## config.mk

```make
export PLATFORM = ihp-sg13g2
export DESIGN_NAME = rr_arbiter8
export DESIGN_NICKNAME = d
export VERILOG_FILES = /design/src/rtl/arb_pkg.sv /design/src/rtl/arb_prio_enc.sv /design/src/rtl/rr_arbiter8.sv
export SDC_FILE = /design/constraint.sdc
export NUM_CORES = 1
export LEC_CHECK = 0
export ABC_AREA = 1
export ABC_CLOCK_PERIOD_IN_PS = 3880
export BUFFER_PORTS_ARGS = -buffer_cell sg13g2_buf_2
export CAP_MARGIN = 15
export CORE_MARGIN = 20
export CORE_UTILIZATION = 50
export DETAILED_ROUTE_END_ITERATION = 16
export HOLD_SLACK_MARGIN = 0.06
export PLACE_DENSITY = 0.68
export SETUP_SLACK_MARGIN = 0.05
export SYNTH_ARGS = -nofsm -noshare
export SYNTH_HDL_FRONTEND = slang
export SYNTH_SLANG_ARGS = --single-unit
export TNS_END_PERCENT = 30
```

## constraint.sdc

```tcl
create_clock -name clk -period 3.88 [get_ports clk]
set_input_delay 0 -clock clk [delete_from_list [all_inputs] [get_ports clk]]
set_output_delay 0 -clock clk [all_outputs]
set_load 0.02 [all_outputs]
```

## src/rtl/arb_pkg.sv

```systemverilog
// Purpose: shared constants, FSM state type and helpers for the 8-way request/grant arbiter.
// Latency: n/a (declarations only).
// Backpressure: n/a.
package arb_pkg;

  localparam int NREQ    = 8;   // number of requesters
  localparam int IDW     = 3;   // width of a requester index
  localparam int TIMEOUT = 15;  // default max hold cycles without done; 0 disables

  typedef enum logic {
    IDLE  = 1'b0,
    GRANT = 1'b1
  } arb_state_t;

  // Binary requester index to one-hot grant vector.
  function automatic logic [NREQ-1:0] onehot(input logic [IDW-1:0] id);
    logic [NREQ-1:0] v;
    v     = '0;
    v[id] = 1'b1;
    return v;
  endfunction

endpackage

```

## src/rtl/arb_prio_enc.sv

```systemverilog
// Purpose: combinational winner select, fixed priority (highest index) or round-robin after ptr.
// Latency: purely combinational, zero cycles.
// Backpressure: none; the owning FSM decides when the result is used.
// Ports:
//   i_req  - request vector, bit i = requester i
//   i_rr   - 1 selects round-robin search starting at i_ptr+1, 0 selects fixed priority
//   i_ptr  - index of the most recent grant (round-robin origin)
//   o_any  - at least one request is pending
//   o_id   - winning requester index (only meaningful when o_any=1)
module arb_prio_enc
  import arb_pkg::*;
(
  input  logic [NREQ-1:0] i_req,
  input  logic            i_rr,
  input  logic [IDW-1:0]  i_ptr,
  output logic            o_any,
  output logic [IDW-1:0]  o_id
);

  logic [IDW-1:0]    w_shift;
  logic [2*NREQ-1:0] w_dbl;
  logic [NREQ-1:0]   w_rot;
  logic [IDW-1:0]    w_enc;

  // Rotate so the first candidate in the search order lands at bit 0.
  // NREQ is a power of two, so the index arithmetic wraps for free.
  assign w_shift = i_rr ? i_ptr + 1'b1 : '0;
  assign w_dbl   = {i_req, i_req} >> w_shift;
  assign w_rot   = w_dbl[NREQ-1:0];

  // Round-robin takes the lowest set bit of the rotated vector; fixed
  // priority takes the highest set bit of the unrotated vector. In both
  // loops the last hit wins, which gives the required direction.
  always_comb begin
    w_enc = '0;
    if (i_rr) begin
      for (int i = NREQ - 1; i >= 0; i--) begin
        if (w_rot[i]) w_enc = IDW'(i);
      end
    end else begin
      for (int i = 0; i < NREQ; i++) begin
        if (w_rot[i]) w_enc = IDW'(i);
      end
    end
  end

  assign o_any = |i_req;
  assign o_id  = w_enc + w_shift;  // undo the rotation

endmodule

```

## src/rtl/rr_arbiter8.sv

```systemverilog
// Purpose: 8-way request/grant/done arbiter, fixed or round-robin, with hold timeout.
// Latency: request sampled at an edge is granted after that edge; release takes one edge.
// Backpressure: owner holds the resource until done, req drop or timeout; one idle cycle between grants.
// Ports:
//   clk, rst     - clock (rising edge) and synchronous active-high reset
//   req[7:0]     - request vector; mode selects fixed (bit 7 highest) or round-robin
//   done         - resource finished with the current owner (ignored while idle)
//   gnt[7:0]     - registered one-hot grant; gnt_id its binary index; gnt_vld = |gnt
//   timeout_err  - one-cycle pulse when a grant is force-released by the hold timeout
module rr_arbiter8
  import arb_pkg::*;
#(
  parameter int TIMEOUT_CYC = TIMEOUT
) (
  input  logic            clk,
  input  logic            rst,
  input  logic [NREQ-1:0] req,
  input  logic            mode,
  input  logic            done,
  output logic [NREQ-1:0] gnt,
  output logic [IDW-1:0]  gnt_id,
  output logic            gnt_vld,
  output logic            timeout_err
);

  localparam int CNTW = $clog2(TIMEOUT_CYC + 2);

  arb_state_t      r_state;
  arb_state_t      w_state_nxt;
  logic [NREQ-1:0] r_gnt;
  logic [IDW-1:0]  r_gnt_id;
  logic            r_err;
  logic [IDW-1:0]  r_ptr;
  logic [CNTW-1:0] r_cnt;

  logic [NREQ-1:0] w_gnt_nxt;
  logic [IDW-1:0]  w_id_nxt;
  logic            w_err_nxt;
  logic [IDW-1:0]  w_ptr_nxt;
  logic [CNTW-1:0] w_cnt_nxt;

  logic            w_any;
  logic [IDW-1:0]  w_win;
  logic [CNTW-1:0] w_cnt_inc;
  logic            w_own_req;
  logic            w_to;
  logic            w_release;

  arb_prio_enc u_enc (
    .i_req (req),
    .i_rr  (mode),
    .i_ptr (r_ptr),
    .o_any (w_any),
    .o_id  (w_win)
  );

  // The counter reads 0 in the first grant cycle, so releasing when the
  // incremented value reaches the limit holds the grant exactly TIMEOUT_CYC cycles.
  assign w_cnt_inc = r_cnt + 1'b1;
  assign w_own_req = req[r_gnt_id];
  assign w_to      = (TIMEOUT_CYC != 0) && (w_cnt_inc == CNTW'(TIMEOUT_CYC));
  assign w_release = done || !w_own_req || w_to;

  // State register
  always_ff @(posedge clk) begin
    if (rst) r_state <= IDLE;
    else     r_state <= w_state_nxt;
  end

  // Next-state logic
  always_comb begin
    w_state_nxt = r_state;
    case (r_state)
      IDLE:    if (w_any)     w_state_nxt = GRANT;
      GRANT:   if (w_release) w_state_nxt = IDLE;
      default:                w_state_nxt = IDLE;
    endcase
  end

  // Output / datapath next values; req and mode only matter while idle.
  always_comb begin
    w_gnt_nxt = '0;
    w_id_nxt  = '0;
    w_err_nxt = 1'b0;
    w_ptr_nxt = r_ptr;
    w_cnt_nxt = r_cnt;
    case (r_state)
      IDLE: begin
        if (w_any) begin
          w_gnt_nxt = onehot(w_win);
          w_id_nxt  = w_win;
          w_ptr_nxt = w_win;
          w_cnt_nxt = '0;
        end
      end
      GRANT: begin
        if (w_release) begin
          // done or a dropped request take precedence over the timeout flag.
          w_err_nxt = w_to && !done && w_own_req;
          w_cnt_nxt = '0;
        end else begin
          w_gnt_nxt = r_gnt;
          w_id_nxt  = r_gnt_id;
          w_cnt_nxt = w_cnt_inc;
        end
      end
      default: begin
        w_cnt_nxt = '0;
      end
    endcase
  end

  always_ff @(posedge clk) begin
    if (rst) begin
      r_gnt    <= '0;
      r_gnt_id <= '0;
      r_err    <= 1'b0;
      r_ptr    <= '1;  // first round-robin search starts at requester 0
      r_cnt    <= '0;
    end else begin
      r_gnt    <= w_gnt_nxt;
      r_gnt_id <= w_id_nxt;
      r_err    <= w_err_nxt;
      r_ptr    <= w_ptr_nxt;
      r_cnt    <= w_cnt_nxt;
    end
  end

  assign gnt         = r_gnt;
  assign gnt_id      = r_gnt_id;
  assign gnt_vld     = |r_gnt;
  assign timeout_err = r_err;

endmodule
```

# --- Yosys cells after proc, flatten, opt, wreduce, memory -nomap -nowiden ---
# Index checks and enable logic that the tools add are counted.
word_totals:
  regBits: 21
  out_inout_bits: 13
  word_cells: 62
op_classes:
  n_addsub: 3
  order_cmp: 3
  eq_ne: 3
  shift: 1
  n_mux: 33
  n_bitwise: 2
  n_reduce_logical: 11
op_table:
  columns: ["op", "count"]
  rows:
  - ["$mux 3", 16]
  - ["$mux 8", 2]
  - ["$pmux 8 s2", 1]
  - ["$reduce_or 8->1", 2]
  - ["$shr 16x3->8", 1]
  - ["$mux 5", 2]
  - ["$pmux 5 s2", 1]
  - ["$lt 3x4->1 const B", 2]
  - ["$pmux 3 s2", 1]
  - ["$add 5x1->5 const B", 1]
  - ["$eq 5x4->1 const B", 1]
  - ["$mux 1", 5]
  - ["$mux 2", 2]
  - ["$ne 2x1->1 const B", 2]
  - ["$add 3x1->3 const B", 1]
  - ["$add 3x3->3", 1]
  - ["$bmux 1 s3", 1]
  - ["$demux 1 s3", 1]
  - ["$ge 3x1->1 const B", 1]
  - ["$logic_and 1x1->1", 3]
  - ["$reduce_or 3->1", 1]
  - ["$logic_not 1->1", 2]
  - ["$logic_or 1x1->1", 2]
  - ["$not 1->1", 2]
  - ["other kinds (2)", 2]

# --- Logic depth before layout (Yosys ltp) ---
# Gate-level depths: netlist of run 1.
logic_depth:
  ltp_word: 19
  depth_mapped: 23

# --- Cells and area by module ---
# Synthesis of run 1 repeated with hierarchy kept, for this count alone.
unflattened:
  cells_unflattened: 281
  area_unflattened_um2: 3316.7
by_module_without_submodules:
  columns: ["module", "instances", "cells_per_inst", "area_per_inst_um2", "seq_area_each_um2"]
  rows:
  - ["rr_arbiter8", 1, 152, 2113.8, 1028.8]
  - ["arb_prio_enc", 1, 129, 1202.9, 0.0]

# --- Least setup slack after synthesis of run 1 ---
# OpenSTA, ideal clock, no wires.
synth_timing:
  kind: "register to register"
  startpoint: "register r_ptr[0]"
  endpoint: "register r_gnt[2], in the netlist gnt[2]"
  t_arrival_ps: 1569
  t_required_ps: 3758
  setup_slack_ps: 2189
  path_stages_with_launch: 18
  synth_period_minus_slack_ps: 1691
  path_cell_list: "dfrbpq_1 > nand2_2 > nand2b_2 > nand2_2 > nor2_2 > nand3_1 > nand2_2 > nand2_2 > nand2_1 > nand2_1 > nand2_1 > nand2_2 > nand2_1 > nand2_1 > nor2b_2 > xor2_1 > nand3_1 > a21oi_1"
synth_via:
  elab_chain_len: 19
  word_cells_on_any_way: 27
  classes_between: "add/sub (2); order compare (2); shift (1); mux (21); reduce/logical (1)"
synth_rtl:
  columns: ["item", "line", "source"]
  rows:
  - ["start, declared", "rr_arbiter8.sv:33", "logic [IDW-1:0] r_ptr;"]
  - ["start signal, assigned", "rr_arbiter8.sv:124", "r_ptr <= w_ptr_nxt;"]
  - ["$add 3x1->3 *", "arb_prio_enc.sv:27", "assign w_shift = i_rr ? i_ptr + 1'b1 : '0;"]
  - ["$mux 3 *", "arb_prio_enc.sv:27", null]
  - ["$shr 16x3->8", "arb_prio_enc.sv:28", "assign w_dbl = {i_req, i_req} >> w_shift;"]
  - ["$mux 3 (8 in a row)", "arb_prio_enc.sv:38", "if (w_rot[i]) w_enc = IDW'(i);"]
  - ["$mux 3", "arb_prio_enc.sv:36", "if (i_rr) begin"]
  - ["$add 3x3->3 *", "arb_prio_enc.sv:48", "assign o_id = w_enc + w_shift;"]
  - ["$lt 3x4->1 (not written as such) or $ge 3x1->1 (tied branches)", "arb_pkg.sv:19", "v[id] = 1'b1;"]
  - ["$logic_and 1x1->1 (not written as such)", "arb_pkg.sv:19", null]
  - ["$mux 1 (not written as such)", "arb_pkg.sv:19", null]
  - ["$demux 1 s3 *", "arb_pkg.sv:19", null]
  - ["$mux 8 *", "rr_arbiter8.sv:89", "if (w_any) begin"]
  - ["$pmux 8 s2 *", "rr_arbiter8.sv:87", "case (r_state)"]
  - ["end signal, assigned", "rr_arbiter8.sv:121", "r_gnt <= w_gnt_nxt;"]
  - ["end, declared", "rr_arbiter8.sv:30", "logic [NREQ-1:0] r_gnt;"]
# Mark *: on every way between the ends. The rest lies on a longest branch, timed or not.
# A chain may end at the register's enable or synchronous reset.

# --- Worst setup path in the final report of run 1 ---
# Ends and elaborated chain as after synthesis.

==> results of run 1 <==
synthesized netlist by cell type (4+ instances only):
cell type,count
nand2_1,77
nand3_1,30
nand2_2,27
a21oi_1,22
dfrbpq_1,21
inv_1,16
nor2_1,12
nor3_1,9
o21ai_1,6
nor2_2,5
nor2b_1,4
nor4_1,4
how the worst max path moves through the flow:
stage / from / end / slack, ns / cells after the start
floorplan: r_ptr[0]$_SDFFE_PP1P_ / gnt[2]$_SDFFE_PP0P_ / 2.19 / 17
global placement: r_ptr[0]$_SDFFE_PP1P_ / gnt[2]$_SDFFE_PP0P_ / 1.79 / 15
detailed placement: r_ptr[0]$_SDFFE_PP1P_ / gnt[6]$_SDFFE_PP0P_ / 1.75 / 15
CTS: r_ptr[0]$_SDFFE_PP1P_ / gnt[6]$_SDFFE_PP0P_ / 1.73 / 15
global route: r_ptr[0]$_SDFFE_PP1P_ / gnt[3]$_SDFFE_PP0P_ / 1.48 / 15
finish: r_ptr[0]$_SDFFE_PP1P_ / gnt[2]$_SDFFE_PP0P_ / 1.75 / 15
registers in the layout, indices dropped and copies added (netlist names):
signal,cells
r_state,1
r_ptr,3
timeout_err,1
r_cnt,5
gnt_id,3
gnt,8
power groups by stage:
stage / clock (W) / sequential [W] / combinational (W)
finish: 0.0000982 / 0.000362 / 0.000378
global route: 0.000110 / 0.000366 / 0.000427
CTS: 0.000102 / 0.000362 / 0.000379
detailed placement: 0 / 0.000366 / 0.000377
global placement: 0 / 0.000365 / 0.000371
floorplan: 0 / 0.000375 / 0.000275
repair_timing:
action                                  in CTS  in global routing
hold buffers                                 2                  0
hold endpoints to repair                     1                  0
endpoints found under the setup margin       0                  0
routing by layer:
layer	routed length, um	share of wire (%)	track usage, %
Metal2	2990	54	15.1
Metal3	2470	45	9.15
Metal4	52	0.94	0
Metal5	0	0	0
kinds of logic after synthesis:
kind of cell              count (synthesis)
AOI/OAI and AO/OA                        30
xor gates and xnor gates                  3
buffers and inverters                    25
DFF                                      21
other                                     1
and+or+nand+nor                         173
final cells by class:
cell class              count  area share [%]
clock buffers               5            2.06
flip-flops and latches     21            29.2
inverters                  20            3.92
tie cells                  21            4.33
repair buffers             34            8.76
multi-input cells         206            51.3
clock inverters             3           0.464
per-stage QoR:
stage	setup WS [ns]	hold slack [ns]
floorplan	2.19	0.138
global placement	1.79	0.157
detailed placement	1.75	0.157
CTS	1.73	0.214
global route	1.48	0.248
finish	1.75	0.223
worst register-to-register path: cells and delay by family, from the launching register on:
kind	cells	stage delay, ns
flops	1	0.31
xor+xnor	1	0.26
simple gates	11	1.01
compound gates	2	0.39
buf+inv	1	0.04
placed cells by master, fill, tap and decap left out, types with 9 or more instances in the layout:
| cell type | instances |
|---|---|
| nand2_1 | 77 |
| nand3_1 | 30 |
| nand2_2 | 27 |
| buf_2 | 24 |
| a21oi_1 | 22 |
| dfrbpq_1 | 21 |
| tiehi | 21 |
| inv_1 | 19 |
| nor2_1 | 12 |
| nor3_1 | 9 |
==> metrics, run 1 <==
Post-Route WL between 5000 and 6000 um; clock tree buffer depth 2; Worst Reg-to-Reg Cells 15; clock share of power 11.7%; skew final 0.00534 ns; Final Non-Filler Cells 310; Tightest Pin Transition roughly 0.3 ns; clk root buf buf_4; Via density 5.38; io pins 25; number of buffers created by CTS 5; unrepaired setup endpoints after global routing false; Power Dens Cells approximately 240 nW/um2; crit-path max FO 8; Antenna Nets Post-Route 0; DRT Pass-1 Iters 4; vias in the first global route between 1.5k and 2k; max_cap viols 0; Synth-to-Final Area Change 14.1%; area fraction of the dominant cell type after synthesis between 30% and 40%; VDD IR max 3.64 mV; total number of vias 1669; Hold WC Path Type in2reg; CP delay by family, top simple AND/OR/NAND/NOR gates; FF-to-FF setup slack 1.75 ns; Residual DRC 0; final net count 321; n_taps 0; area of the multi-input gates 1810 um2; largest family of logic cells by synthesized area simple AND/OR/NAND/NOR gates; fin area 3520 um2; WP data arrival 2.19 ns; die height 119 um; first-pass GRT wire length 9600 um; NetSw roughly 0.00031 W; critical path's most frequent cell nand2_2; simple-gate area share of the yosys netlist 48.0%; CTS tree built; synth top area cells dfrbpq_1, nand2_1, nand2_2; setup total negative slack 0 ns; die area 14100 um2; layout cell share with drive strength beyond 1 a little over a fifth; ANT cells 0; post-synthesis sequential area ratio 33.3%; leakage ~160 nW; syn avg cell area between 10 and 15 um2; top_reg_cell synth dfrbpq_1; distinct cell type count after synthesis 26; Relative slew margins 87.9%; pin count of the biggest net entering global routing 9; core area 5910 um2; Final Cycle Share 54.9%; worst skew pair latency 0.19 ns; type of the worst setup path reg2reg; Hold EP r_cnt[0]$_SDFFE_PP0P_; post-synthesis register bit count 21; RR Endpoint gnt[2]$_SDFFE_PP0P_; Post-CTS Setup Bufs 0; GR Overflow Total 0; GRT Resource Usage Total 5.88%; Ys Warns 1; cell taking the most area after synthesis dfrbpq_1; max-fanout violation count 0; Post-DP Area between 3000 and 4000 um2; complex-gate fraction of the synthesized area 9.05%; Cells after Synth 253; synthesized cell area 3090 um2; hold path depth 6; Gate power share 45.1%; Internal Power 0.000525 W; Sw Share 37.4%; FF/Latch Area 1030 um2; CTS Sinks 21; XOR/XNOR Fraction of Synth Area 1.41%; reg2reg start r_ptr[0]$_SDFFE_PP1P_; Fillers 352; Reg power frac 43.2%; placed cells 300; Cell Rows 20; CTS clk-pin slew, worst paths around 0.04 ns; 1st-iter DRT viols 38; type of origin of the critical path flop; post-synthesis mux area share 0%; CP required between 3 and 4 ns; CTS H-tree lvls 2; starting density of the core 52.2%; Tmin final 2.13 ns; hold path startpoint done; GP Congestion 0.482; width of the die 119 um; final core occ between 50% and 60%; slowest stage cell, crit path dfrbpq_1; # port buffers 24; final hold viol count 0; CP endpoint kind flop; antenna violations before repair 0; sequence of cells on the critical path nand2_2 -> nand2b_2 -> nand3_1 -> o21ai_1 -> nand2_2 -> inv_2 -> nand2_2 -> nand2_2 -> nand2_2 -> nand2_1 -> nand2_1 -> nand2_2 -> xor2_1 -> nand3_1 -> a21oi_1; outcome complete, no violations; Max Fclk around 470 MHz; Final Power 0.000838 W; CP bufs+invs 1; setup violators final 0; critical path's largest stage delay roughly 0.31 ns; Max Transition Viols Final 0; HPWL after DPL about 4500 um; Post-CTS Resized 0; wire per inst 17.8 um
Note: power is estimated with default switching activity, not from simulation.
==> run 2: changes to the inputs <==
--- a/config.mk
+++ b/config.mk
@@ -6,14 +6,14 @@
 export NUM_CORES = 1
 export LEC_CHECK = 0
 export ABC_AREA = 1
-export ABC_CLOCK_PERIOD_IN_PS = 3880
+export ABC_CLOCK_PERIOD_IN_PS = 1800
 export BUFFER_PORTS_ARGS = -buffer_cell sg13g2_buf_2
 export CAP_MARGIN = 15
 export CORE_MARGIN = 20
 export CORE_UTILIZATION = 50
 export DETAILED_ROUTE_END_ITERATION = 16
 export HOLD_SLACK_MARGIN = 0.06
-export PLACE_DENSITY = 0.68
+export PLACE_DENSITY = 0.71
 export SETUP_SLACK_MARGIN = 0.05
 export SYNTH_ARGS = -nofsm -noshare
 export SYNTH_HDL_FRONTEND = slang
==> constraint.sdc (replaced) <==
create_clock -name clk -period 1.8 [get_ports clk]
set_input_delay 0 -clock clk [delete_from_list [all_inputs] [get_ports clk]]
set_output_delay 0 -clock clk [all_outputs]
set_load 0.02 [all_outputs]
==> metrics, run 2 (same netlist as run 1, synthesis figures left out) <==
outcome finished with violations (was complete, no violations); failing checks setup timing; clock tree buffer depth 2 (unchanged); width of the die 119 um (unchanged); 1st-iter DRT viols 68 (was 38); Final Non-Filler Cells 352 (was 310); max-fanout violation count 0 (unchanged); Post-DP Area 3560 um2 (was 3400 um2); io pins 25 (unchanged); sequence of cells on the critical path nor2_2 -> nor2_2 -> nand2_2 -> buf_2 -> nand2_1 -> nand2_1 -> a21o_1 -> nor2_2 -> nand2_2 -> nand2_2 -> nand3_1 -> nand2_2 -> xor2_1 -> buf_4 -> buf_1 -> nand3_1 -> a21oi_1 (was nand2_2 -> nand2b_2 -> nand3_1 -> o21ai_1 -> nand2_2 -> inv_2 -> nand2_2 -> nand2_2 -> nand2_2 -> nand2_1 -> nand2_1 -> nand2_2 -> xor2_1 -> nand3_1 -> a21oi_1); CTS H-tree lvls 2 (unchanged); final core occ 67.4% (was 59.5%); # port buffers 24 (unchanged); VDD IR max 5.60 mV (was 3.64 mV); hold_ws 0.115 ns (was 0.223 ns); most frequent cells in the layout nand2_1, nand2_2, buf_1, nand3_1, buf_2 (was nand2_1, nand3_1, nand2_2, buf_2, a21oi_1); GP Congestion 0.480 (was 0.482); layout cell share with drive strength beyond 1 28.7% (was 21.6%); fin area 3980 um2 (was 3520 um2); core area 5910 um2 (unchanged); Tightest Pin Transition 0.215 ns (was 0.304 ns); CTS clk-pin slew, worst paths 0.04 ns (about the same); setup ws final -0.0311 ns (was 1.75 ns); skew final 0.00260 ns (was 0.00534 ns); wire per inst 17.8 um (about the same); max reg flops 8 (unchanged); starting density of the core 52.2% (unchanged); placed cells 318 (was 300); max_cap viols 0 (unchanged); type of the worst setup path reg2reg (unchanged); GR Overflow Total 0 (unchanged); Metal3 Wirelength 2610 um (was 2470 um); Relative slew margins 91.4% (was 87.9%); setup total negative slack -0.117 ns (was 0 ns); CTS Sinks 21 (unchanged); CP endpoint kind flop (unchanged); ANT cells 0 (unchanged); routed wl Metal4 85 um (was 52 um); pin count of the biggest net entering global routing 9 (unchanged); commonest non-fill, non-tap cell in the layout nand2_1 (unchanged); total number of vias 1849 (was 1669); Hold WC Path Type in2reg (unchanged); Antenna Nets Post-Route 0 (unchanged); Power Dens Cells 516 nW/um2 (was 238 nW/um2); leakage 139 nW (was 161 nW); antenna violations before repair 0 (unchanged); WP data arrival 1.89 ns (was 2.19 ns); Tmin final 1.83 ns (was 2.13 ns); n_taps 0 (unchanged); crit-path max FO 7 (was 8); number of buffers created by CTS 5 (unchanged); die area 14100 um2 (unchanged); final net count 363 (was 321); first-pass GRT wire length 10400 um (was 9600 um); GRT Resource Usage Total 6.21% (was 5.88%); Cell Rows 20 (unchanged); Synth-to-Final Area Change 29.1% (was 14.1%); die height 119 um (unchanged); vias in the first global route 1884 (was 1747); Max Transition Viols Final 0 (unchanged); unrepaired setup endpoints after global routing true (was false); Max Fclk 546 MHz (was 470 MHz); CTS tree built (unchanged); final hold viol count 0 (unchanged); CP required 1.86 ns (was 3.94 ns); Post-Route WL 6260 um (was 5510 um); setup violators final 7 (was 0); Via density 5.25 (was 5.38); HPWL after DPL 4680 um (was 4470 um); clk root buf buf_4 (unchanged); critical path's most frequent cell nand2_2 (unchanged); Final Cycle Share 102% (was 54.9%); critical path's largest stage delay 0.24 ns (was 0.31 ns); slowest stage cell, crit path dfrbpq_2 (was dfrbpq_1); worst skew pair latency 0.18 ns (was 0.19 ns); DRT Pass-1 Iters 4 (unchanged); Residual DRC 0 (unchanged); Metal2 wire length 3570 um (was 2990 um); type of origin of the critical path flop (unchanged)
## run 2: per-stage QoR
| step | total power, W | setup slack [ns] |
|---|---|---|
| 4_1_cts | 0.00196 | -0.00976 |
| 3_5_place_dp | 0.00169 | -0.102 |
| 2_1_floorplan | 0.00140 | 0.109 |
| 6_report | 0.00206 | -0.0311 |
| 5_1_grt | 0.00220 | -0.171 |
| 3_3_place_gp | 0.00167 | -0.0479 |
## run 2: critical path, delay by kind of cell (launching register included)
kind,cells,cell delay [ns]
compound gates,2,0.22
xor+xnor,1,0.11
simple gates,11,0.81
buf+inv,3,0.32
flops,1,0.24
## run 2: routing by layer
layer / GRT usage (%) / up-vias / share of wire, %
Metal1: - / 1011 / -
Metal2: 16.3 / 809 / 57
Metal3: 9.46 / 29 / 42
Metal4: 0 / 0 / 1.4
Metal5: 0 / - / 0
## run 2: what timing repair did
action | CTS | global route
hold endpoints to repair | 1 | 0
setup endpoints to repair | 14 | 14
gates resized for setup | 7 | 22
setup buffers | 12 | 11
pin swaps | 16 | 30
hold buffers | 3 | 0
## run 2: layout make-up
class	count	area, um2
Clock inverter	3	16.3
Multi-Input combinational cell	206	1890
Fill cell	324	1930
Sequential cell	21	1030
Clock buffer	5	72.6
Timing Repair Buffer	76	680
Inverter	20	138
Tie cell	21	152
## run 2: power breakdown
group | internal [W] | switching (W)
logic | 0.000443 | 0.000616
clock network | 0.000107 | 0.000107
registers | 0.000733 | 0.0000489
## run 2: path summary, 6_finish.rpt
path	startpoint	end	slack, ns	cells after the start
setup / recovery	r_ptr[0]$_SDFFE_PP1P_	gnt[3]$_SDFFE_PP0P_	-0.03	17
hold / removal	rst	gnt[3]$_SDFFE_PP0P_	0.12	3
hold reg to reg	r_cnt[3]$_SDFFE_PP0P_	r_cnt[3]$_SDFFE_PP0P_	0.32	2
setup reg to reg	r_ptr[0]$_SDFFE_PP1P_	gnt[3]$_SDFFE_PP0P_	-0.03	17
==> run 3: changes to the inputs <==
--- a/config.mk
+++ b/config.mk
@@ -9,11 +9,13 @@
 export ABC_CLOCK_PERIOD_IN_PS = 1800
 export BUFFER_PORTS_ARGS = -buffer_cell sg13g2_buf_2
 export CAP_MARGIN = 15
+export CELL_PAD_IN_SITES_DETAIL_PLACEMENT = 1
+export CELL_PAD_IN_SITES_GLOBAL_PLACEMENT = 2
 export CORE_MARGIN = 20
-export CORE_UTILIZATION = 50
+export CORE_UTILIZATION = 32
 export DETAILED_ROUTE_END_ITERATION = 16
 export HOLD_SLACK_MARGIN = 0.06
-export PLACE_DENSITY = 0.71
+export PLACE_DENSITY = 0.74
 export SETUP_SLACK_MARGIN = 0.05
 export SYNTH_ARGS = -nofsm -noshare
 export SYNTH_HDL_FRONTEND = slang
==> metrics, run 3 (same netlist as run 1, synthesis figures left out) <==
unrepaired setup endpoints after global routing true (unchanged); HPWL after DPL 5660 um (was 4680 um); commonest non-fill, non-tap cell in the layout nand2_1 (unchanged); top layer in use Metal4 (unchanged); width of the die 138 um (was 119 um); 1st-iter DRT viols 79 (was 68); core area 9250 um2 (was 5910 um2); type of origin of the critical path flop (unchanged); outcome finished with violations (unchanged); max-fanout violation count 0 (unchanged); CTS clk-pin slew, worst paths 0.04 ns (about the same); total number of vias 1794 (was 1849); CTS tree built (unchanged); critical path's most frequent cell nand2_2 (unchanged); hold path startpoint rst (unchanged); Post-DP Area 3620 um2 (was 3560 um2); Tmin final 1.89 ns (was 1.83 ns); number of buffers created by CTS 5 (unchanged); Post-Route WL 7140 um (was 6260 um); Metal3 Wirelength 2690 um (was 2610 um); first-pass GRT wire length 11300 um (was 10400 um); antenna violations before repair 0 (unchanged); WP data arrival 1.94 ns (was 1.89 ns); routed wl Metal4 13 um (was 85 um); Residual DRC 0 (unchanged); clock tree buffer depth 2 (unchanged); Via density 5.13 (was 5.25); Hold EP r_cnt[4]$_SDFFE_PP0P_ (was gnt[3]$_SDFFE_PP0P_); type of the worst setup path reg2reg (unchanged); vias in the first global route 1923 (was 1884); Worst Reg-to-Reg Cells 19 (was 17); GP Congestion 0.492 (was 0.480); skew final 0.00542 ns (was 0.00260 ns); max reg flops 8 (unchanged); GRT Resource Usage Total 5.06% (was 6.21%); die area 19100 um2 (was 14100 um2); leakage 310 nW (was 139 nW); critical path's largest stage delay 0.25 ns (was 0.24 ns); RR Endpoint gnt[5]$_SDFFE_PP0P_ (was gnt[3]$_SDFFE_PP0P_); Final Cycle Share 105% (was 102%); crit-path max FO 7 (unchanged); n_taps 0 (unchanged); clk root buf buf_4 (unchanged); CP required 1.86 ns (about the same); Max Fclk 530 MHz (was 546 MHz); sequence of cells on the critical path nor2_2 -> nor2_2 -> nand2_2 -> buf_4 -> nand2_1 -> nand3_1 -> nand2_1 -> nand2_2 -> nand2_2 -> nand2_2 -> nand2_2 -> nand2_2 -> nand2_2 -> nand2_2 -> xor2_1 -> buf_8 -> inv_4 -> nand3_1 -> a21oi_1 (was nor2_2 -> nor2_2 -> nand2_2 -> buf_2 -> nand2_1 -> nand2_1 -> a21o_1 -> nor2_2 -> nand2_2 -> nand2_2 -> nand3_1 -> nand2_2 -> xor2_1 -> buf_4 -> buf_1 -> nand3_1 -> a21oi_1); Final Power 0.00210 W (was 0.00206 W); Relative slew margins 91.3% (was 91.4%); die height 138 um (was 119 um); Hold WC Path Type in2reg (unchanged); Metal2 wire length 4440 um (was 3570 um); FF-to-FF setup slack -0.09 ns (was -0.03 ns); final core occ 43.3% (was 67.4%); CP endpoint kind flop (unchanged); VDD IR max 6.65 mV (was 5.60 mV); io pins 25 (unchanged); worst skew pair latency 0.19 ns (was 0.18 ns); starting density of the core 33.4% (was 52.2%); reg2reg start r_ptr[0]$_SDFFE_PP1P_ (unchanged); wire per inst 20.4 um (was 17.8 um); # port buffers 24 (unchanged); ANT cells 0 (unchanged); setup ws final -0.0873 ns (was -0.0311 ns); fin area 4010 um2 (was 3980 um2); Max Transition Viols Final 0 (unchanged); Antenna Nets Post-Route 0 (unchanged); Cell Rows 25 (was 20); DRT Pass-1 Iters 4 (unchanged); Synth-to-Final Area Change 29.9% (was 29.1%); Setup WS pre-CTS -0.134 ns (was -0.102 ns); most frequent cells in the layout nand2_1, nand2_2, buf_1, buf_2, nand3_1 (was nand2_1, nand2_2, buf_1, nand3_1, buf_2); pin count of the biggest net entering global routing 9 (unchanged); CTS Sinks 21 (unchanged); GR Overflow Total 0 (unchanged); Tightest Pin Transition 0.218 ns (was 0.215 ns); slowest stage cell, crit path dfrbpq_2 (unchanged); final net count 361 (was 363); CTS H-tree lvls 2 (unchanged); hold path depth 3 (unchanged); max_cap viols 0 (unchanged); Power Dens Cells 525 nW/um2 (was 516 nW/um2); final hold viol count 0 (unchanged); layout cell share with drive strength beyond 1 32.0% (was 28.7%); setup violators final 10 (was 7); failing checks setup timing (unchanged); hold_ws 0.0760 ns (was 0.115 ns)
-- run 3: cell count changes in the layout (fill, tap and decap cells not counted), moves of 2 or more --
cell,previous run,this run
nand2_1,64,53
nand2_2,40,51
buf_1,39,36
a21oi_1,18,20
a21oi_2,4,2
buf_2,30,32
inv_1,19,17
nor2_1,9,11
nor2_2,8,6
-- run 3: through the flow --
| stage | std cells | setup TNS [ns] |
|---|---|---|
| 5_1_grt | 350 | -2.51 |
| 3_3_place_gp | 324 | -1.15 |
| 3_5_place_dp | 324 | -1.29 |
| 6_report | 350 | -0.471 |
| 2_1_floorplan | 273 | 0 |
| 4_1_cts | 340 | -0.309 |
-- run 3: critical path, delay by kind of cell (launching register included) --
kind	cells	cell delay [ns]
xor+xnor	1	0.13
simple gates	14	1.00
compound gates	1	0.10
flops	1	0.25
buf+inv	3	0.26
-- run 3: area by class of cell --
type | instances | area [um2]
inverters | 20 | 145
flip-flops and latches | 21 | 1030
tie cells | 21 | 152
repair buffers | 74 | 670
clock buffers | 5 | 72.6
multi-input cells | 206 | 1920
fillers | 718 | 5250
clock inverters | 3 | 16.3
-- run 3: worst max-delay path by stage --
stage	startpoint	end	slack, ns	cells after the start
global placement	r_ptr[0]$_SDFFE_PP1P_	gnt[5]$_SDFFE_PP0P_	-0.14	20
global route	r_ptr[0]$_SDFFE_PP1P_	gnt[4]$_SDFFE_PP0P_	-0.26	18
floorplan	r_ptr[0]$_SDFFE_PP1P_	gnt[2]$_SDFFE_PP0P_	0.11	17
detailed placement	r_ptr[0]$_SDFFE_PP1P_	gnt[5]$_SDFFE_PP0P_	-0.13	20
finish	r_ptr[0]$_SDFFE_PP1P_	gnt[5]$_SDFFE_PP0P_	-0.09	19
CTS	r_ptr[0]$_SDFFE_PP1P_	gnt[4]$_SDFFE_PP0P_	-0.05	19
-- run 3: metal layers --
metal / global-route usage, % / up-vias
Metal5: 0 / -
Metal4: 0 / 0
Metal2: 14.0 / 786
Metal1: - / 1006
Metal3: 7.17 / 2
-- run 3: what timing repair did --
action	4_1_cts	5_1_grt
resized for setup	11	29
hold buffers	2	0
pin swaps	5	26
hold endpoints to repair	4	0
setup buffers	6	11
setup endpoints to repair	14	14
-- run 3: report_power, final --
group          total (W)  switching, W  internal (W)
sequential      0.000784     0.0000518      0.000732
clock           0.000219      0.000112      0.000107
combinational    0.00110      0.000628      0.000471
